$ cat src/rtl/neopix_pkg.sv
// Shared definitions for the NeoPixel transmitter: state encoding, default
// 50 MHz timing constants and the byte width.
package neopix_pkg;

  localparam int unsigned BYTE_W = 8;

  localparam int unsigned T0H_CYC_DEF  = 20;
  localparam int unsigned T1H_CYC_DEF  = 40;
  localparam int unsigned TBIT_CYC_DEF = 63;
  localparam int unsigned TRST_CYC_DEF = 15000;

  localparam logic [2:0] ST_IDLE  = 3'd0;
  localparam logic [2:0] ST_LOAD  = 3'd1;
  localparam logic [2:0] ST_HIGH  = 3'd2;
  localparam logic [2:0] ST_LOW   = 3'd3;
  localparam logic [2:0] ST_LATCH = 3'd4;

  typedef enum logic [2:0] {
    S_IDLE  = ST_IDLE,
    S_LOAD  = ST_LOAD,
    S_HIGH  = ST_HIGH,
    S_LOW   = ST_LOW,
    S_LATCH = ST_LATCH
  } state_e;

  function automatic int unsigned max_u(input int unsigned a, input int unsigned b);
    return (a > b) ? a : b;
  endfunction

endpackage

$ cat src/rtl/neopix_byte_fifo.sv
// Single-clock byte FIFO; head word is visible on dout in the cycle it is popped.
// Writes while full and reads while empty are ignored.
module neopix_byte_fifo #(
  parameter int unsigned DEPTH = 64,
  parameter int unsigned W     = 8
) (
  input  logic                       clk,
  input  logic                       reset,
  input  logic                       wr_en,
  input  logic [W-1:0]               din,
  input  logic                       rd_en,
  output logic [W-1:0]               dout,
  output logic [$clog2(DEPTH):0]     level,
  output logic                       full,
  output logic                       empty
);

  localparam int unsigned AW = $clog2(DEPTH);

  logic [W-1:0]  mem [DEPTH];
  logic [AW-1:0] wr_ptr_q, rd_ptr_q;
  logic [AW:0]   level_q;
  logic          wr_ok, rd_ok;

  assign full  = (level_q == (AW+1)'(DEPTH));
  assign empty = (level_q == '0);
  assign wr_ok = wr_en & ~full;
  assign rd_ok = rd_en & ~empty;
  assign dout  = mem[rd_ptr_q];
  assign level = level_q;

  always_ff @(posedge clk) begin
    if (wr_ok) mem[wr_ptr_q] <= din;
  end

  // Pointers wrap naturally because DEPTH is a power of two.
  always_ff @(posedge clk) begin
    if (reset) begin
      wr_ptr_q <= '0;
      rd_ptr_q <= '0;
      level_q  <= '0;
    end else begin
      if (wr_ok) wr_ptr_q <= wr_ptr_q + AW'(1);
      if (rd_ok) rd_ptr_q <= rd_ptr_q + AW'(1);
      case ({wr_ok, rd_ok})
        2'b10:   level_q <= level_q + (AW+1)'(1);
        2'b01:   level_q <= level_q - (AW+1)'(1);
        default: level_q <= level_q;
      endcase
    end
  end

endmodule

$ cat src/rtl/neopix_tx.sv
// Buffers bytes and serialises them MSB first onto a WS2812 data line.
// Define NEOPIX_DOUT_INV_EN to drive the line inverted for an inverting level shifter.
module neopix_tx
  import neopix_pkg::*;
#(
  parameter int unsigned FIFO_DEPTH = 64,
  parameter int unsigned T0H_CYC    = T0H_CYC_DEF,
  parameter int unsigned T1H_CYC    = T1H_CYC_DEF,
  parameter int unsigned TBIT_CYC   = TBIT_CYC_DEF,
  parameter int unsigned TRST_CYC   = TRST_CYC_DEF
) (
  input  logic                          clk,
  input  logic                          reset,
  input  logic [BYTE_W-1:0]             in_data,
  input  logic                          in_valid,
  output logic                          dout,
  output logic                          busy,
  output logic [$clog2(FIFO_DEPTH):0]   fifo_level,
  output logic                          overflow
);

  localparam int unsigned CNT_W = $clog2(max_u(TBIT_CYC, TRST_CYC));

`ifdef NEOPIX_DOUT_INV_EN
  localparam logic DOUT_INV = 1'b1;
`else
  localparam logic DOUT_INV = 1'b0;
`endif

  state_e             state_q, state_d;
  logic [BYTE_W-1:0]  shift_q, shift_d;
  logic [2:0]         bit_idx_q, bit_idx_d;
  logic [CNT_W-1:0]   cnt_q, cnt_d;
  logic               dout_q, busy_q, ovf_q;

  logic               fifo_rd_c;
  logic [BYTE_W-1:0]  fifo_rdata;
  logic               fifo_full, fifo_empty;

  neopix_byte_fifo #(
    .DEPTH (FIFO_DEPTH),
    .W     (BYTE_W)
  ) u_fifo (
    .clk   (clk),
    .reset (reset),
    .wr_en (in_valid),
    .din   (in_data),
    .rd_en (fifo_rd_c),
    .dout  (fifo_rdata),
    .level (fifo_level),
    .full  (fifo_full),
    .empty (fifo_empty)
  );

  // Counter reload values are "cycles minus one" so the phase ends on zero.
  function automatic logic [CNT_W-1:0] high_load(input logic b);
    return b ? CNT_W'(T1H_CYC - 1) : CNT_W'(T0H_CYC - 1);
  endfunction

  function automatic logic [CNT_W-1:0] low_load(input logic b);
    return b ? CNT_W'(TBIT_CYC - T1H_CYC - 1) : CNT_W'(TBIT_CYC - T0H_CYC - 1);
  endfunction

  always_comb begin
    state_d   = state_q;
    shift_d   = shift_q;
    bit_idx_d = bit_idx_q;
    cnt_d     = cnt_q;
    fifo_rd_c = 1'b0;
    case (state_q)
      S_IDLE: begin
        if (!fifo_empty) state_d = S_LOAD;
      end
      S_LOAD: begin
        fifo_rd_c = 1'b1;
        shift_d   = fifo_rdata;
        bit_idx_d = 3'd7;
        cnt_d     = high_load(fifo_rdata[7]);
        state_d   = S_HIGH;
      end
      S_HIGH: begin
        if (cnt_q == '0) begin
          cnt_d   = low_load(shift_q[7]);
          state_d = S_LOW;
        end else begin
          cnt_d = cnt_q - CNT_W'(1);
        end
      end
      S_LOW: begin
        if (cnt_q != '0) begin
          cnt_d = cnt_q - CNT_W'(1);
        end else if (bit_idx_q != 3'd0) begin
          shift_d   = {shift_q[6:0], 1'b0};
          bit_idx_d = bit_idx_q - 3'd1;
          cnt_d     = high_load(shift_q[6]);
          state_d   = S_HIGH;
        end else if (!fifo_empty) begin
          // Chain straight into the next byte so the bit period stays constant.
          fifo_rd_c = 1'b1;
          shift_d   = fifo_rdata;
          bit_idx_d = 3'd7;
          cnt_d     = high_load(fifo_rdata[7]);
          state_d   = S_HIGH;
        end else begin
          cnt_d   = CNT_W'(TRST_CYC - 1);
          state_d = S_LATCH;
        end
      end
      S_LATCH: begin
        if (cnt_q == '0) state_d = S_IDLE;
        else             cnt_d   = cnt_q - CNT_W'(1);
      end
      default: state_d = S_IDLE;
    endcase
  end

  always_ff @(posedge clk) begin
    if (reset) begin
      state_q   <= S_IDLE;
      shift_q   <= '0;
      bit_idx_q <= '0;
      cnt_q     <= '0;
      dout_q    <= DOUT_INV;
      busy_q    <= 1'b0;
      ovf_q     <= 1'b0;
    end else begin
      state_q   <= state_d;
      shift_q   <= shift_d;
      bit_idx_q <= bit_idx_d;
      cnt_q     <= cnt_d;
      dout_q    <= DOUT_INV ^ (state_d == S_HIGH);
      busy_q    <= (state_d != S_IDLE);
      if (in_valid && fifo_full) ovf_q <= 1'b1;
    end
  end

  assign dout     = dout_q;
  assign busy     = busy_q;
  assign overflow = ovf_q;

endmodule

$ cat config.mk
export PLATFORM = asap7
export DESIGN_NAME = neopix_tx
export DESIGN_NICKNAME = d
export VERILOG_FILES = /design/src/rtl/neopix_pkg.sv /design/src/rtl/neopix_byte_fifo.sv /design/src/rtl/neopix_tx.sv
export SDC_FILE = /design/constraint.sdc
export NUM_CORES = 1
export LEC_CHECK = 0
export ABC_AREA = 1
export BUFFER_PORTS_ARGS = -buffer_cell BUFx4_ASAP7_75t_R
export CORE_ASPECT_RATIO = 0.8
export CORE_UTILIZATION = 45
export CORNER = WC
export CTS_CLUSTER_SIZE = 12
export DETAILED_ROUTE_END_ITERATION = 12
export GPL_ROUTABILITY_DRIVEN = 0
export HOLD_SLACK_MARGIN = 3.0
export PLACE_DENSITY = 0.66
export SYNTH_ARGS = -nofsm -noshare
export SYNTH_HDL_FRONTEND = slang
export SYNTH_SLANG_ARGS = --single-unit
$ cat constraint.sdc
# times in ps, capacitances in fF
create_clock -name clk -period 1880 [get_ports clk]
set_input_delay 376 -clock clk [delete_from_list [all_inputs] [get_ports clk]]
set_output_delay 376 -clock clk [all_outputs]
set_load 5 [all_outputs]
$ cat asap7_excerpts/config.mk
# Excerpt of asap7/config.mk
# The design's config.mk overrides what is set with ?=.
export DONT_USE_CELLS          = *x1p*_ASAP7* *xp*_ASAP7*
export DONT_USE_CELLS          += SDF* ICG*
export IO_PLACER_H             ?= M4
export IO_PLACER_V             ?= M5
export PLACE_DENSITY ?= 0.60
export MIN_ROUTING_LAYER       ?= M2
export MIN_CLK_ROUTING_LAYER   ?= M4
export MAX_ROUTING_LAYER       ?= M7
$ cat asap7_excerpts/tech.lef
# Excerpt of asap7/lef/asap7_tech_1x_201209.lef
LAYER M2
  TYPE ROUTING ;
  DIRECTION HORIZONTAL ;
  WIDTH 0.018 ;
  PITCH 0.045 0.036 ;
END M2
LAYER M3
  TYPE ROUTING ;
  DIRECTION VERTICAL ;
  PITCH 0.036 ;
  WIDTH 0.018 ;
END M3
LAYER M4
  TYPE ROUTING ;
  DIRECTION HORIZONTAL ;
  PITCH 0.048 ;
  WIDTH 0.024 ;
END M4
LAYER M5
  TYPE ROUTING ;
  DIRECTION VERTICAL ;
  PITCH 0.048 ;
  WIDTH 0.024 ;
END M5
LAYER M6
  TYPE ROUTING ;
  DIRECTION HORIZONTAL ;
  PITCH 0.064 ;
  WIDTH 0.032 ;
END M6
LAYER M7
  TYPE ROUTING ;
  DIRECTION VERTICAL ;
  PITCH 0.064 ;
  WIDTH 0.032 ;
  TYPE ROUTING ;
  DIRECTION VERTICAL ;
END M7
# Excerpt of asap7/lef/asap7sc7p5t_28_R_1x_220121a.lef
SITE asap7sc7p5t
  CLASS CORE ;
  SIZE 0.054 BY 0.270 ;
END asap7sc7p5t
$ cat asap7_excerpts/setRC.tcl
# Excerpt of asap7/setRC.tcl
# kohm/um and fF/um, for estimates until the routed wires are extracted.
set_layer_rc -layer M2 -resistance 4.62311E-02 -capacitance 1.84542E-01
set_layer_rc -layer M3 -resistance 3.63251E-02 -capacitance 1.53955E-01
set_layer_rc -layer M4 -resistance 2.03083E-02 -capacitance 1.89434E-01
set_layer_rc -layer M5 -resistance 1.93005E-02 -capacitance 1.71593E-01
set_layer_rc -layer M6 -resistance 1.18619E-02 -capacitance 1.76146E-01
set_layer_rc -layer M7 -resistance 1.25311E-02 -capacitance 1.47030E-01
set_wire_rc -signal -resistance 3.23151E-02 -capacitance 1.73323E-01
set_wire_rc -clock -resistance 5.13971E-02 -capacitance 1.44549E-01
$ cat asap7_excerpts/cells.lib
/* An excerpt, not the whole library; the values are those that the flow read. Cells: for some kinds
   of gate, the type with the most instances after synthesis of the first run. It also covers part
   of the worst setup path after synthesis of the first run. Some of that path's arcs have their
   delay table, in full. Where several tables fit an arc's edges, the slowest sets its delay; tables
   that set no delay on this path are left out. Further tables are examples, with their first few
   index points only. All files have the units and conditions of the first. Everything else is left
   out. */
/* asap7/lib/NLDM/asap7sc7p5t_AO_RVT_SS_nldm_211120.lib.gz */
library (asap7sc7p5t_AO_RVT_SS_nldm_211120) {
  delay_model : table_lookup;
  capacitive_load_unit (1,ff);
  leakage_power_unit : "1pW";
  time_unit : "1ps";
  voltage_unit : "1V";
  nom_temperature : 100;
  nom_voltage : 0.63;
  operating_conditions (PVT_0P63V_100C) {
    process : 1;
    temperature : 100;
    voltage : 0.63;
  }
  lu_table_template (delay_template_7x7_x1) {
    variable_1 : input_net_transition;
    variable_2 : total_output_net_capacitance;
  }
  cell (AO21x1_ASAP7_75t_R) {
    area : 0.08748;
    leakage_power () {
      value : 1595.57;
    }
    pin (Y) {
      direction : output;
      function : "(A1 * A2) + (B)";
      max_capacitance : 46.08;
    }
    pin (A1) {
      direction : input;
      capacitance : 0.514506;
      rise_capacitance : 0.514506;
      fall_capacitance : 0.50706;
    }
    pin (A2) {
      direction : input;
      capacitance : 0.528252;
      rise_capacitance : 0.528014;
      fall_capacitance : 0.528252;
    }
    pin (B) {
      direction : input;
      capacitance : 0.529141;
      rise_capacitance : 0.525341;
      fall_capacitance : 0.529141;
    }
  }
  cell (AOI21x1_ASAP7_75t_R) {
    area : 0.11664;
    pin (Y) {
      direction : output;
      function : "(!A1 * !B) + (!A2 * !B)";
      max_capacitance : 23.04;
      timing () {
        related_pin : "B";
        timing_sense : negative_unate;
        timing_type : combinational;
        when : "(A1 * !A2)";
        cell_rise (delay_template_7x7_x1) {
          index_1 ("5, 10, 20, 40, 80, 160, 320");
          index_2 ("0.36, 0.72, 1.44, 2.88, 5.76, 11.52, 23.04");
          values ( \
            "12.7283, 15.146, 19.8562, 29.1023, 47.4111, 83.8864, 156.739", \
            "14.0341, 16.4854, 21.2389, 30.6509, 48.9096, 85.3163, 158.189", \
            "17.0664, 19.4792, 24.1901, 33.5064, 51.896, 88.2735, 161.183", \
            "21.4104, 24.5949, 30.3571, 39.7861, 58.305, 94.8436, 167.674", \
            "26.7855, 31.1011, 38.696, 51.1951, 71.2068, 107.711, 180.429", \
            "33.5176, 39.1619, 48.9716, 65.8487, 92.5095, 132.828, 206.324", \
            "41.4762, 48.7961, 61.6573, 83.9761, 119.51, 174.22, 258.916" \
          );
        }
      }
    }
    pin (A1) {
      direction : input;
      capacitance : 1.02945;
      rise_capacitance : 1.02081;
      fall_capacitance : 1.02945;
    }
    pin (A2) {
      direction : input;
      capacitance : 0.885352;
      rise_capacitance : 0.885352;
      fall_capacitance : 0.883103;
    }
    pin (B) {
      direction : input;
      capacitance : 1.06635;
      rise_capacitance : 1.06635;
      fall_capacitance : 1.06424;
    }
  }
}
/* asap7/lib/NLDM/asap7sc7p5t_OA_RVT_SS_nldm_211120.lib.gz */
library (asap7sc7p5t_OA_RVT_SS_nldm_211120) {
  lu_table_template (delay_template_7x7_x1) {
    variable_1 : input_net_transition;
    variable_2 : total_output_net_capacitance;
  }
  power_lut_template (power_template_7x7_x1) {
    variable_1 : input_transition_time;
    variable_2 : total_output_net_capacitance;
  }
  cell (OA21x2_ASAP7_75t_R) {
    area : 0.10206;
    leakage_power () {
      value : 2495.68;
    }
    pin (Y) {
      direction : output;
      function : "(A1 * B) + (A2 * B)";
      max_capacitance : 92.16;
      internal_power () {
        related_pin : "B";
        when : "(!A1 * A2)";
        rise_power (power_template_7x7_x1) {
          index_1 ("5, 10, 20");
          index_2 ("1.44, 2.88, 5.76");
          values ( \
            "0.137654, 0.143701, 0.149335", \
            "0.135728, 0.141562, 0.147293", \
            "0.132475, 0.137758, 0.143481" \
          );
        }
      }
    }
    pin (A1) {
      direction : input;
      capacitance : 0.513005;
      rise_capacitance : 0.508331;
      fall_capacitance : 0.513005;
    }
    pin (A2) {
      direction : input;
      capacitance : 0.542924;
      rise_capacitance : 0.542924;
      fall_capacitance : 0.542145;
    }
    pin (B) {
      direction : input;
      capacitance : 0.531608;
      rise_capacitance : 0.531608;
      fall_capacitance : 0.525547;
    }
  }
  cell (OAI21x1_ASAP7_75t_R) {
    area : 0.11664;
    pin (Y) {
      direction : output;
      function : "(!A1 * !A2) + (!B)";
      max_capacitance : 46.08;
      timing () {
        related_pin : "B";
        timing_sense : negative_unate;
        timing_type : combinational;
        when : "(!A1 * A2)";
        cell_fall (delay_template_7x7_x1) {
          index_1 ("5, 10, 20, 40, 80, 160, 320");
          index_2 ("0.72, 1.44, 2.88, 5.76, 11.52, 23.04, 46.08");
          values ( \
            "11.4153, 14.6976, 21.1678, 33.7366, 58.9104, 109.034, 209.31", \
            "12.956, 16.2643, 22.6897, 35.372, 60.4675, 110.628, 210.918", \
            "16.2831, 19.6217, 26.0018, 38.6751, 63.8983, 114.026, 214.193", \
            "21.2404, 25.5968, 32.918, 45.6785, 70.674, 120.624, 220.797", \
            "27.8851, 33.9448, 43.7124, 59.3138, 84.8061, 134.846, 234.697", \
            "37.1255, 45.199, 58.4517, 79.5789, 112.051, 162.29, 262.003", \
            "50.0386, 60.8046, 78.3693, 106.97, 150.131, 216.462, 319.775" \
          );
        }
      }
    }
    pin (A1) {
      direction : input;
      capacitance : 1.02824;
      rise_capacitance : 1.02824;
      fall_capacitance : 1.01848;
    }
    pin (A2) {
      direction : input;
      capacitance : 0.874367;
      rise_capacitance : 0.874367;
      fall_capacitance : 0.872499;
    }
    pin (B) {
      direction : input;
      capacitance : 1.16756;
      rise_capacitance : 1.16664;
      fall_capacitance : 1.16756;
    }
  }
}
/* asap7/lib/NLDM/asap7sc7p5t_SEQ_RVT_SS_nldm_220123.lib */
library (asap7sc7p5t_SEQ_RVT_SS_nldm_220123) {
  power_lut_template (passive_power_template_7x1) {
    variable_1 : input_transition_time;
  }
  cell (DFFHQNx1_ASAP7_75t_R) {
    area : 0.2916;
    leakage_power () {
      value : 3148.24;
    }
    pin (QN) {
      direction : output;
      function : "IQN";
      max_capacitance : 46.08;
    }
    pin (CLK) {
      direction : input;
      capacitance : 0.446638;
      rise_capacitance : 0.446567;
      fall_capacitance : 0.446638;
      internal_power () {
        when : "(!D * !QN)";
        fall_power (passive_power_template_7x1) {
          index_1 ("5, 10, 20");
          values ( \
            "0.451302, 0.449199, 0.445102" \
          );
        }
      }
    }
    pin (D) {
      direction : input;
      capacitance : 0.524726;
      rise_capacitance : 0.524726;
      fall_capacitance : 0.518657;
    }
    ff (IQN,IQNN) {
      clocked_on : "CLK";
      next_state : "!D";
    }
  }
}
/* asap7/lib/NLDM/asap7sc7p5t_SIMPLE_RVT_SS_nldm_211120.lib.gz */
library (asap7sc7p5t_SIMPLE_RVT_SS_nldm_211120) {
  cell (NAND2x1_ASAP7_75t_R) {
    area : 0.08748;
    leakage_power () {
      value : 1019.9;
    }
    pin (Y) {
      direction : output;
      function : "(!A) + (!B)";
      max_capacitance : 46.08;
    }
    pin (A) {
      direction : input;
      capacitance : 0.924899;
      rise_capacitance : 0.924899;
      fall_capacitance : 0.89242;
    }
    pin (B) {
      direction : input;
      capacitance : 0.924444;
      rise_capacitance : 0.924352;
      fall_capacitance : 0.924444;
    }
  }
  cell (NOR2x1_ASAP7_75t_R) {
    area : 0.08748;
    leakage_power () {
      value : 1352.53;
    }
    pin (Y) {
      direction : output;
      function : "(!A * !B)";
      max_capacitance : 46.08;
    }
    pin (A) {
      direction : input;
      capacitance : 0.940205;
      rise_capacitance : 0.913092;
      fall_capacitance : 0.940205;
    }
    pin (B) {
      direction : input;
      capacitance : 0.955654;
      rise_capacitance : 0.955654;
      fall_capacitance : 0.953931;
    }
  }
}
### Use of the excerpt's cells after synthesis of the first run

Cells by type
* DFFHQNx1: number 568, total area 165.629 µm²
* AO21x1: number 567, total area 49.601 µm²
* OA21x2: number 493, total area 50.316 µm²
* NAND2x1: number 342, total area 29.918 µm²
* NOR2x1: number 327, total area 28.606 µm²
* AOI21x1: number 131, total area 15.280 µm²
* OAI21x1: number 68, total area 7.932 µm²
* other types (29): number 729, total area 56.687 µm²
* all cells: number 3225, total area 403.968 µm²

### Cell delays on the worst setup path before layout of the first run

No wires, ideal clock.

* path type: input-to-reg
* arrival at the input port: 376.0 ps

Arc by arc
* INVx1: arc A to Y, transitions rise to fall, input slew 0.0 ps, load capacitance 1.06 fF, cell delay 7.9 ps, output arrival 383.9 ps
* AOI21x1: arc B to Y, transitions fall to rise, input slew 12.6 ps, load capacitance 6.47 fF, cell delay 54.2 ps, output arrival 438.1 ps
* AOI21x1: arc B to Y, transitions rise to fall, input slew 103.2 ps, load capacitance 1.12 fF, cell delay 32.4 ps, output arrival 470.5 ps
* BUFx6f: arc A to Y, transitions fall to fall, input slew 35.9 ps, load capacitance 7.91 fF, cell delay 39.8 ps, output arrival 510.3 ps
* FAx1: arc CI to CON, transitions fall to rise, input slew 21.0 ps, load capacitance 0.58 fF, cell delay 30.4 ps, output arrival 540.8 ps
* INVx1: arc A to Y, transitions rise to fall, input slew 59.7 ps, load capacitance 2.89 fF, cell delay 37.9 ps, output arrival 578.7 ps
* NOR2x1: arc A to Y, transitions fall to rise, input slew 41.7 ps, load capacitance 1.50 fF, cell delay 28.6 ps, output arrival 607.3 ps
* INVx1: arc A to Y, transitions rise to fall, input slew 34.6 ps, load capacitance 1.17 fF, cell delay 19.9 ps, output arrival 627.2 ps
* OAI21x1: arc B to Y, transitions fall to rise, input slew 20.5 ps, load capacitance 2.70 fF, cell delay 20.5 ps, output arrival 647.6 ps
* OAI21x1: arc B to Y, transitions rise to fall, input slew 50.2 ps, load capacitance 0.49 fF, cell delay 21.4 ps, output arrival 669.0 ps
* AND2x2: arc B to Y, transitions fall to fall, input slew 27.3 ps, load capacitance 1.17 fF, cell delay 35.4 ps, output arrival 704.5 ps
* OAI21x1: arc B to Y, transitions fall to rise, input slew 14.4 ps, load capacitance 1.76 fF, cell delay 15.1 ps, output arrival 719.6 ps
* OAI21x1: arc A2 to Y, transitions rise to fall, input slew 40.8 ps, load capacitance 1.06 fF, cell delay 20.9 ps, output arrival 740.5 ps
* AOI21x1: arc B to Y, transitions fall to rise, input slew 27.1 ps, load capacitance 0.52 fF, cell delay 19.8 ps, output arrival 760.3 ps

* data arrival time: 760.3 ps
* data required time: 1850.1 ps
* slack: 1089.7 ps

==> qor.yml, run 1 <==
yosys:
  synth_area_um2: 404
  netlist_top_cells_count: "DFFHQNx1_ASAP7_75t_R (568), AO21x1_ASAP7_75t_R (567), OA21x2_ASAP7_75t_R (493)"
  synth_cells: 3225
  ys_types: 36
  synth.top_cell.area_share_pct: 41.0
  most_numerous_cell_in_the_yosys_netlist: "DFFHQNx1_ASAP7_75t_R"
  yosys_register_bits: 568
  synth-main-ff-cell: "DFFHQNx1_ASAP7_75t_R"
  ys.warnings.count: 1
  synthTopCellsByArea: "DFFHQNx1_ASAP7_75t_R (41%), OA21x2_ASAP7_75t_R (12%), AO21x1_ASAP7_75t_R (12%)"
  syn_nets: 3237
  post-synth-top-area-cell: "DFFHQNx1_ASAP7_75t_R"
  synth.yosys.seq_area_share_pct: 41.0
  ys_async_rst_share_pct: 0
  syn_area_per_cell_um2: 0.125
power:
  irDropWorstVdd_v: 0.00103
  power-per-cell-area_nw_per_um2: 2140
  static-leakage-power_nw: 5270
sta:
  timing_worst_slew_pin_value_ps: 282
  maxSlewHeadroom_pct: 12.0
  fin_skew_ps: 18.1
  rsz0062_at_grt: "no"
  period_needed_ps: 939
  finalMaxSlewViolations: 0
  timing_hold_violations_final: 0
  achievable-frequency_mhz: 1070
  final_min_period_over_clock_period_pct: 49.9
  hold_slack_ps: 94.1
  finalSetupViolations: 0
  final.setup.tns_ps: 0
setup_path:
  timing.setup.critical_path_class: "reg -> reg"
  worstPathRequired_ps: 1997
  setup.worst_path.end_class: "register"
  start_kind: "register"
  cpMostUsedCell: "AOI21x1_ASAP7_75t_R"
  critPathMaxStageDelay_ps: 191
  critPathSlowestCell: "DFFHQNx3_ASAP7_75t_R"
  critical_path.cell_chain: "INVx4 > BUFx5 > OA21x2 > NAND2x1 > NAND2x1 > AOI21x1 > OAI21x1 > AOI21x1 > NOR2x1 > INVx1 > AOI21x1 > OAI21x1 > AOI21x1"
  cp_data_arrival_time_ps: 1056
  crit_path_max_fanout: 88
floorplanning:
  die_area_um2: 1020
  pin_count: 21
  floorplan.initialDensity_pct: 45.7
  std_cell_core_area_um2: 884
  num_rows: 98
  die_y_um: 28.8
  die-width_um: 35.5
placement:
  numPortBuffers: 20
  detailedPlacementHpwl_um: 5610
  dpl.cell_count: 3241
  placement_cell_area_um2: 393
cts:
  cts.repair.resized: 0
  cts-hold-fix-buffers: 0
  cts_post_setup_buffers_inserted: 0
  cts.clk_slew.worst_paths_ps: 18
  clk-insertion-delay-late_ps: 150
  numCtsBuffers: 53
  ctsHtreeMaxLevel: 2
  clockBufferDepth: 3
  clkSinkCount: 568
  clock_root_buffer: "BUFx8_ASAP7_75t_R"
  cts_tree: "done"
finish:
  antenna_cells_inserted: 0
  drive_gt1_share_pct: 23.1
  layoutNonFillerInstCount: 3303
  finish.instance_area_um2: 410
  syn_to_final_growth_pct: 1.59
  finalCoreUtilization_pct: 46.4
  final_layout_net_count: 3062
routing:
  firstDrtPassIters: 4
  routed-via-count: 27300
  detail_route.drc_violations: 0
  route.detailed.vias_per_inst: 8.26
  routedWlPerCell_um: 2.77
  wirelength_um: 9150
  drt_first_iter_violations: 515
  drt.antenna.violating_nets: 0
grt:
  grtUsageTotal_pct: 10.6
  via_count_of_the_first_global_routing_pass: 24100
  first_pass_grt_wire_length_um: 13800
  grt_start_max_net_pins: 89
  grt_remaining_overflow: 0
job:
  maxCapViolations: 0
worst_hold_path:
  hold_path.class: "reg -> reg"
outcome:
  run_status: "finished clean"
-- sequential cells by signal (all words and copies together), names as in the netlist, named ones only --
| signal | cells |
|---|---|
| u_fifo.mem | 512 |
| cnt_q | 14 |
| shift_q | 8 |
| u_fifo.level | 7 |
| u_fifo.rd_ptr_q | 6 |
| u_fifo.wr_ptr_q | 6 |
| bit_idx_q | 3 |
| state_q | 3 |
| busy | 1 |
| dout | 1 |
| overflow | 1 |
-- metal layers --
layer,wire [µm],vias up,track usage [%]
M4,997,138,2.78
M5,156,2,1.48
M6,8,0,0
M2,3890,15300,27.7
M7,0,-,0
M3,4100,1543,19.8
M1,-,10300,-
-- area by class of cell --
type / count / area, µm²
Timing Repair Buffer: 52 / 4.67
Tap cell: 246 / 7.17
Clock inverter: 2 / 0.700
Multi-Input combinational cell: 2163 / 206
Inverter: 212 / 9.52
Fill cell: 4147 / 474
Sequential cell: 568 / 166
Clock buffer: 60 / 17.0
-- worst paths after layout --
kind	slack, ps	end	start	cells after the start
setup reg to reg	941	cnt_q[4]	register	13
setup / recovery	941	cnt_q[4]	register	13
hold reg to reg	94	u_fifo.level[6]	u_fifo.level[6]	1
hold / removal	94	u_fifo.level[6]	u_fifo.level[6]	1
-- cell families (layout without fill, tap and decap cells) --
logic type	count (synthesis)	after routing	share of synthesized area (%)
AO/OA/AOI/OAI	1285	1285	31.3
flip-flops	568	568	41.0
buffers and inverters	494	326	8.12
adder cells (fa/ha/maj)	1	1	0.0505
AND/OR/NAND/NOR	873	873	19.4
XOR/XNOR	4	4	0.159
-- critical path, delay by kind of cell, from the launching register on --
kind	cells	cell delay (ps)
simple gates	3	85
flops	1	191
buf+inv	3	323
compound gates	7	239
-- placed cells by master, fill, tap and decap left out, drive strengths merged --
master     n
INV      212
NAND3      3
AND2      25
OR4        1
XOR2       3
AND3      46
OAI21     68
AND4       2
OR2       10
AOI21    131
OA21     493
AO32       1
BUF      112
NOR3       2
XNOR2      1
AOI22      1
NAND2    349
AO21     577
AND5       1
FA         1
OA211     11
CKINVDC    2
NOR2     345
AOI211     2
AOI221     1
DFFHQN   568
OR3       89
-- stage by stage --
| step | setup WS (ps) | total power [mW] |
|---|---|---|
| floorplan | 1090 | 0.601 |
| global placement | 965 | 0.626 |
| detailed placement | 971 | 0.628 |
| CTS | 975 | 0.880 |
| global route | 920 | 0.905 |
| finish | 941 | 0.880 |
-- power by group --
group	switching, mW	internal [mW]	total, mW
clock network	0.106	0.151	0.257
registers	0.0224	0.325	0.350
logic	0.146	0.125	0.274
(Power assumes the default switching activity.)
==> inputs of run 2 (changes only) <==
--- a/config.mk
+++ b/config.mk
@@ -5,7 +5,7 @@
 export SDC_FILE = /design/constraint.sdc
 export NUM_CORES = 1
 export LEC_CHECK = 0
-export ABC_AREA = 1
+export ABC_AREA = 0
 export BUFFER_PORTS_ARGS = -buffer_cell BUFx4_ASAP7_75t_R
 export CORE_ASPECT_RATIO = 0.8
 export CORE_UTILIZATION = 45
==> constraint.sdc (replaced) <==
# times in ps, capacitances in fF
create_clock -name clk -period 960 [get_ports clk]
set_input_delay 192 -clock clk [delete_from_list [all_inputs] [get_ports clk]]
set_output_delay 192 -clock clk [all_outputs]
set_load 5 [all_outputs]
==> qor.yml, run 2 <==
yosys:
  synth_area_um2: 398  # -1.5%
  simple_gate_fraction_of_synth_area_pct: 24.5  # +5.1 points
  synthTopCellsByArea: "DFFHQNx1_ASAP7_75t_R (42%), AO21x1_ASAP7_75t_R (9.8%), NAND2x1_ASAP7_75t_R (9.3%)"
  post-synth-top-area-cell: "DFFHQNx1_ASAP7_75t_R"
  synth-main-ff-cell: "DFFHQNx1_ASAP7_75t_R"
  yosys.area_share.xor_xnor_pct: 0.605  # +0.45 points
  syn_nets: 3221  # -0.49%
  ys_async_rst_share_pct: 0  # unchanged
  synth_comb_area_leader: "compound AO/OA/AOI/OAI gates"
  most_numerous_cell_in_the_yosys_netlist: "DFFHQNx1_ASAP7_75t_R"
  synthAdderAreaFrac_pct: 0.0513  # +0.00077 points
  synth.top_cell.area_share_pct: 41.6  # +0.62 points
  ys_types: 36  # unchanged
  netlist_top_cells_count: "DFFHQNx1_ASAP7_75t_R (568), AO21x1_ASAP7_75t_R (444), NAND2x1_ASAP7_75t_R (422)"
  syn_area_per_cell_um2: 0.124  # -1.0%
  ys.warnings.count: 1  # unchanged
  yosys_register_bits: 568  # unchanged
  synth_cells: 3209  # -0.50%
  synth.yosys.seq_area_share_pct: 41.6  # +0.62 points
  area_fraction_in_compound_gates_after_synthesis_pct: 24.9  # -6.3 points
floorplanning:
  pin_count: 21  # unchanged
  die_area_um2: 1010  # -1.4%
  die-width_um: 35.2  # -0.71%
  num_rows: 98  # unchanged
  std_cell_core_area_um2: 879  # -0.65%
  floorplan.initialDensity_pct: 45.3  # -0.39 points
  die_y_um: 28.6  # -0.70%
finish:
  most_common_library_cell_in_the_layout_ignoring_fill_and_taps: "DFFHQNx1_ASAP7_75t_R"
  drive_gt1_share_pct: 23.4  # +0.30 points
  antenna_cells_inserted: 0  # unchanged
  syn_to_final_growth_pct: 2.33
  final_layout_net_count: 3063  # +0.033%
  largest_register_ffs: 512  # unchanged
  registers.top_by_ff_count: "u_fifo.mem"
  largestRegisters: "u_fifo.mem x512, cnt_q x14, shift_q x8"
  most-common-layout-cells: "DFFHQNx1_ASAP7_75t_R (564), AO21x1_ASAP7_75t_R (444), NAND2x1_ASAP7_75t_R (422), NOR2x1_ASAP7_75t_R (299), INVx1_ASAP7_75t_R (267)"
power:
  power.share.sequential_pct: 38.4  # -1.3 points
  switching_power_uw: 504  # +84%
  sw_frac_of_total_pct: 29.1  # -2.0 points
  irDropWorstVdd_v: 0.00173  # +68%
  power-per-cell-area_nw_per_um2: 4260  # +99%
  clockPowerShare_pct: 28.5  # -0.7 points
  static-leakage-power_nw: 5350  # +1.6%
  comb_power_share_pct: 33.1  # +2.0 points
  power.total_mw: 1.73  # +97%
  internal-power_mw: 1.22  # +100%
cts:
  cts_post_setup_buffers_inserted: 0  # unchanged
  cts_tree: "done"
  cts-hold-fix-buffers: 0  # unchanged
  clockBufferDepth: 3  # unchanged
  clock_root_buffer: "BUFx8_ASAP7_75t_R"
  clkSinkCount: 568  # unchanged
  ctsHtreeMaxLevel: 2  # unchanged
  cts.clk_slew.worst_paths_ps: 18  # about the same
  numCtsBuffers: 53  # unchanged
  cts.repair.resized: 0  # unchanged
  clk-insertion-delay-late_ps: 146  # -4 ps
sta:
  finalSetupViolations: 0  # unchanged
  rsz0062_at_grt: "no"
  maxSlewHeadroom_pct: 13.8  # +1.9 points
  final_min_period_over_clock_period_pct: 75.5  # +26 points
  final.setup.tns_ps: 0  # unchanged
  fin_skew_ps: 16.3  # -1.76 ps
  finalMaxSlewViolations: 0  # unchanged
  timing_worst_slew_pin_value_ps: 276  # -5.95 ps
  achievable-frequency_mhz: 1380  # +29%
  timing_hold_violations_final: 0  # unchanged
  period_needed_ps: 725  # -214 ps
  hold_slack_ps: 80.6  # -13.5 ps
worst_hold_path:
  min_delay_path_depth: 1  # unchanged
  hold_path.class: "reg -> reg"
  hold_path_startpoint: "overflow"
routing:
  routed-via-count: 27100  # -0.57%
  firstDrtPassIters: 4  # unchanged
  wirelength_um: 8860  # -3.2%
  routedWlPerCell_um: 2.68  # -3.3%
  drt_first_iter_violations: 714  # +39%
  detail_route.drc_violations: 0  # unchanged
  route.detailed.vias_per_inst: 8.20  # -0.69%
  detail_route.wirelength.m2_um: 3710  # -4.7%
  route.m3.wl_um: 3970  # -3.1%
  routed-wl-m4_um: 1010  # +1.4%
  drt.antenna.violating_nets: 0  # unchanged
setup_path:
  critical_path_buf_inv_count: 2  # -1
  crit_path_max_fanout: 46  # -48%
  critPathTopFamily: "compound AO/OA/AOI/OAI gates"
  critPathMaxStageDelay_ps: 196  # +4 ps
  critical_path_cell_count: 9  # -4
  cp_data_arrival_time_ps: 853  # -203 ps
  start_kind: "register"
  critPathSlowestCell: "DFFHQNx3_ASAP7_75t_R"
  critical_path.cell_chain: "INVx3 > BUFx3 > OA21x2 > OAI21x1 > OA211x2 > OR3x1 > AND3x1 > AO21x1 > AO221x1"
  setup.worst_path.end_class: "register"
  r2r_cells: 9  # -4
  worstPathRequired_ps: 1088  # -909 ps
  timing.setup.critical_path_class: "reg -> reg"
grt:
  first_pass_grt_wire_length_um: 13300  # -3.8%
  via_count_of_the_first_global_routing_pass: 23900  # -1.1%
  grt_remaining_overflow: 0  # unchanged
  grtUsageTotal_pct: 10.3  # -0.26 points
  grt_start_max_net_pins: 90  # +1.1%
job:
  maxCapViolations: 0  # unchanged
placement:
  numPortBuffers: 20  # unchanged
  detailedPlacementHpwl_um: 5530  # -1.5%
outcome:
  run_status: "finished clean"
==> run 2: kinds of logic (layout without fill, tap and decap cells) <==
kind of cell,Yosys count,count (layout)
XOR/XNOR,15,15
buffers and inverters,546,398
flip-flops,568,568
adder cells (fa/ha/maj),1,1
AND/OR/NAND/NOR,1098,1098
AO/OA/AOI/OAI,981,981
==> run 2: worst register-to-register path, stage by stage (launching register included) <==
cell and delay, ps:
DFFHQNx3_ASAP7_75t_R 196, INVx3_ASAP7_75t_R 80, BUFx3_ASAP7_75t_R 122, OA21x2_ASAP7_75t_R 82
OAI21x1_ASAP7_75t_R 17, OA211x2_ASAP7_75t_R 62, OR3x1_ASAP7_75t_R 45, AND3x1_ASAP7_75t_R 27
AO21x1_ASAP7_75t_R 33, AO221x1_ASAP7_75t_R 45
==> run 2: worst paths after layout <==
path	slack (ps)	to
max	235	shift_q[2]
min	81	overflow
max reg2reg	235	shift_q[2]
min reg2reg	81	overflow
==> run 2: final cells by class <==
| class | count | area [µm²] |
|---|---|---|
| inverters | 271 | 12.0 |
| clock inverters | 1 | 0.321 |
| flip-flops and latches | 568 | 166 |
| fillers | 4251 | 472 |
| clock buffers | 64 | 17.1 |
| repair buffers | 62 | 5.63 |
| multi-input cells | 2095 | 199 |
| well taps | 246 | 7.17 |
==> run 2: routing by layer <==
layer,vias to the layer above,global-route usage (%),share of wire (%)
M1,10400,-,-
M2,15000,27.1,42
M3,1640,19.3,45
M4,159,2.56,11
M5,4,1.55,1.8
M6,0,0.0798,0.079
M7,-,0,0
==> run 2: power by group through the flow <==
stage / Sequential [mW] / Clock, mW / Combinational, mW
2_1_floorplan: 0.671 / 0 / 0.504
3_3_place_gp: 0.680 / 0 / 0.565
3_5_place_dp: 0.681 / 0 / 0.566
4_1_cts: 0.666 / 0.498 / 0.568
5_1_grt: 0.668 / 0.518 / 0.595
6_report: 0.666 / 0.494 / 0.573
==> run 2: stage by stage <==
stage               worst slack [ps]  instance area [µm²]  std cells  util (%)
floorplan                        361                  398       3209         -
global placement                 261                  390       3242      44.4
detailed placement               250                  390       3242      44.4
CTS                              241                  407       3307      46.3
global route                     217                  407       3307      46.3
finish                           235                  407       3307      46.3
==> inputs of run 3 (changes only) <==
==> constraint.sdc (replaced) <==
# times in ps, capacitances in fF
create_clock -name clk -period 750 [get_ports clk]
set_input_delay 150 -clock clk [delete_from_list [all_inputs] [get_ports clk]]
set_output_delay 150 -clock clk [all_outputs]
set_load 5 [all_outputs]
==> qor.yml, run 3 (synthesis gave the netlist of run 2 again) <==
sta:
  period_needed_ps: 689  # -36.3 ps
  timing_worst_slew_pin_value_ps: 278  # +1.76 ps
  fin_skew_ps: 17.8  # +1.51 ps
  achievable-frequency_mhz: 1450  # +5.3%
  timing_hold_violations_final: 0  # unchanged
  maxSlewHeadroom_pct: 13.3  # -0.55 points
  rsz0062_at_grt: "no"
  final_min_period_over_clock_period_pct: 91.9  # +16 points
  finalMaxSlewViolations: 0  # unchanged
  finalSetupViolations: 0  # unchanged
  final.setup.tns_ps: 0  # unchanged
floorplanning:
  std_cell_core_area_um2: 879  # unchanged
  die_area_um2: 1010  # unchanged
  pin_count: 21  # unchanged
  floorplan.initialDensity_pct: 45.3  # unchanged
  die-width_um: 35.2  # unchanged
  num_rows: 98  # unchanged
  die_y_um: 28.6  # unchanged
routing:
  routedWlPerCell_um: 2.64  # -1.6%
  routed-via-count: 27500  # +1.4%
  drt_first_iter_violations: 742  # +3.9%
  wirelength_um: 8820  # -0.49%
  detail_route.drc_violations: 0  # unchanged
  drt.antenna.violating_nets: 0  # unchanged
  firstDrtPassIters: 4  # unchanged
  route.detailed.vias_per_inst: 8.22  # +0.21%
grt:
  grt_remaining_overflow: 0  # unchanged
  grtUsageTotal_pct: 10.3  # -0.037 points
  first_pass_grt_wire_length_um: 13300  # about the same
  grt_start_max_net_pins: 89  # -1.1%
  via_count_of_the_first_global_routing_pass: 23800  # -0.23%
finish:
  most_common_library_cell_in_the_layout_ignoring_fill_and_taps: "DFFHQNx1_ASAP7_75t_R"
  drive_gt1_share_pct: 24.4  # +0.96 points
  largestRegisters: "u_fifo.mem x512, cnt_q x14, shift_q x8"
  most-common-layout-cells: "DFFHQNx1_ASAP7_75t_R (564), AO21x1_ASAP7_75t_R (444), NAND2x1_ASAP7_75t_R (422), NOR2x1_ASAP7_75t_R (299), INVx1_ASAP7_75t_R (267)"
  finalCoreUtilization_pct: 46.8  # +0.43 points
  final_layout_net_count: 3077  # +0.46%
  antenna_cells_inserted: 0  # unchanged
  largest_register_ffs: 512  # unchanged
  registers.top_by_ff_count: "u_fifo.mem"
  syn_to_final_growth_pct: 3.27
setup_path:
  cp_data_arrival_time_ps: 806  # -47 ps
  crit_path_max_fanout: 17  # -63%
  setup.worst_path.end_class: "register"
  critPathMaxStageDelay_ps: 133  # -63 ps
  start_kind: "register"
  critPathTopFamily: "simple AND/OR/NAND/NOR gates"
  timing.setup.critical_path_class: "reg -> reg"
  critPathSlowestCell: "AND4x1_ASAP7_75t_R"
  worstPathRequired_ps: 867  # -221 ps
  critical_path_buf_inv_count: 1  # -1
  critical_path.cell_chain: "AND4x1 > NAND3x1 > OA21x2 > AND4x1 > BUFx2 > NAND2x1 > NAND2x1 > OA21x2"
cts:
  clockBufferDepth: 3  # unchanged
  ctsHtreeMaxLevel: 2  # unchanged
  cts.repair.resized: 0  # unchanged
  numCtsBuffers: 53  # unchanged
  cts_tree: "done"
  clkSinkCount: 568  # unchanged
  cts.clk_slew.worst_paths_ps: 19  # about the same
  cts_post_setup_buffers_inserted: 0  # unchanged
  clock_root_buffer: "BUFx8_ASAP7_75t_R"
  clk-insertion-delay-late_ps: 152  # +6 ps
  cts-hold-fix-buffers: 0  # unchanged
power:
  irDropWorstVdd_v: 0.00236  # +36%
  static-leakage-power_nw: 5420  # +1.2%
  power-per-cell-area_nw_per_um2: 5500  # +29%
worst_hold_path:
  hold_path.class: "in -> reg"
placement:
  numPortBuffers: 20  # unchanged
  detailedPlacementHpwl_um: 5530  # about the same
outcome:
  run_status: "finished clean"
job:
  maxCapViolations: 0  # unchanged
-- run 3: layout make-up --
type	count	area, µm²
flip-flops and latches	568	166
clock inverters	4	1.22
clock buffers	86	18.7
repair buffers	76	6.88
fillers	4196	468
inverters	271	12.0
multi-input cells	2095	199
well taps	246	7.17
-- run 3: worst register-to-register path, stage delays in order, from the launching register on --
cell and delay [ps]:
DFFHQNx1_ASAP7_75t_R 115, AND4x1_ASAP7_75t_R 47, NAND3x1_ASAP7_75t_R 49, OA21x2_ASAP7_75t_R 74
AND4x1_ASAP7_75t_R 137, BUFx2_ASAP7_75t_R 106, NAND2x1_ASAP7_75t_R 63, NAND2x1_ASAP7_75t_R 30
OA21x2_ASAP7_75t_R 35
-- run 3: metrics by stage --
step | power, mW | instance area, µm² | cells | hold WS, ps | setup slack (ps)
after floorplan | 1.50 | 398 | 3209 | 76.3 | 151
after global placement | 1.59 | 391 | 3256 | 78.9 | 94.9
after detailed placement | 1.59 | 391 | 3256 | 79.2 | 80.2
after CTS | 2.26 | 411 | 3346 | 58.1 | 67.8
after global routing | 2.32 | 411 | 3346 | 58.0 | 42.8
final | 2.26 | 411 | 3346 | 65.1 | 61.1
-- run 3: final timing paths --
| path | from | to | slack [ps] | cells after the start |
|---|---|---|---|---|
| min | reset | overflow | 65 | 2 |
| max reg2reg | u_fifo.level[2] | u_fifo.mem[3][7] | 61 | 8 |
| min reg2reg | overflow | overflow | 79 | 1 |
| max | u_fifo.level[2] | u_fifo.mem[3][7] | 61 | 8 |
-- run 3: where the power goes --
part / internal (mW) / total [mW] / switching, mW / leakage (nW)
sequential: 0.804 / 0.850 / 0.0440 / 1790
combinational: 0.387 / 0.730 / 0.339 / 3230
clock: 0.401 / 0.679 / 0.278 / 400
-- run 3: metal layers --
layer  routed length [µm]  up-vias  track usage [%]
M7                      0        -                0
M6                      0        0                0
M2                   3700    15300             26.8
M1                      -    10400                -
M3                   4060     1632             19.8
M4                    906      141             2.30
M5                    150        0             1.44
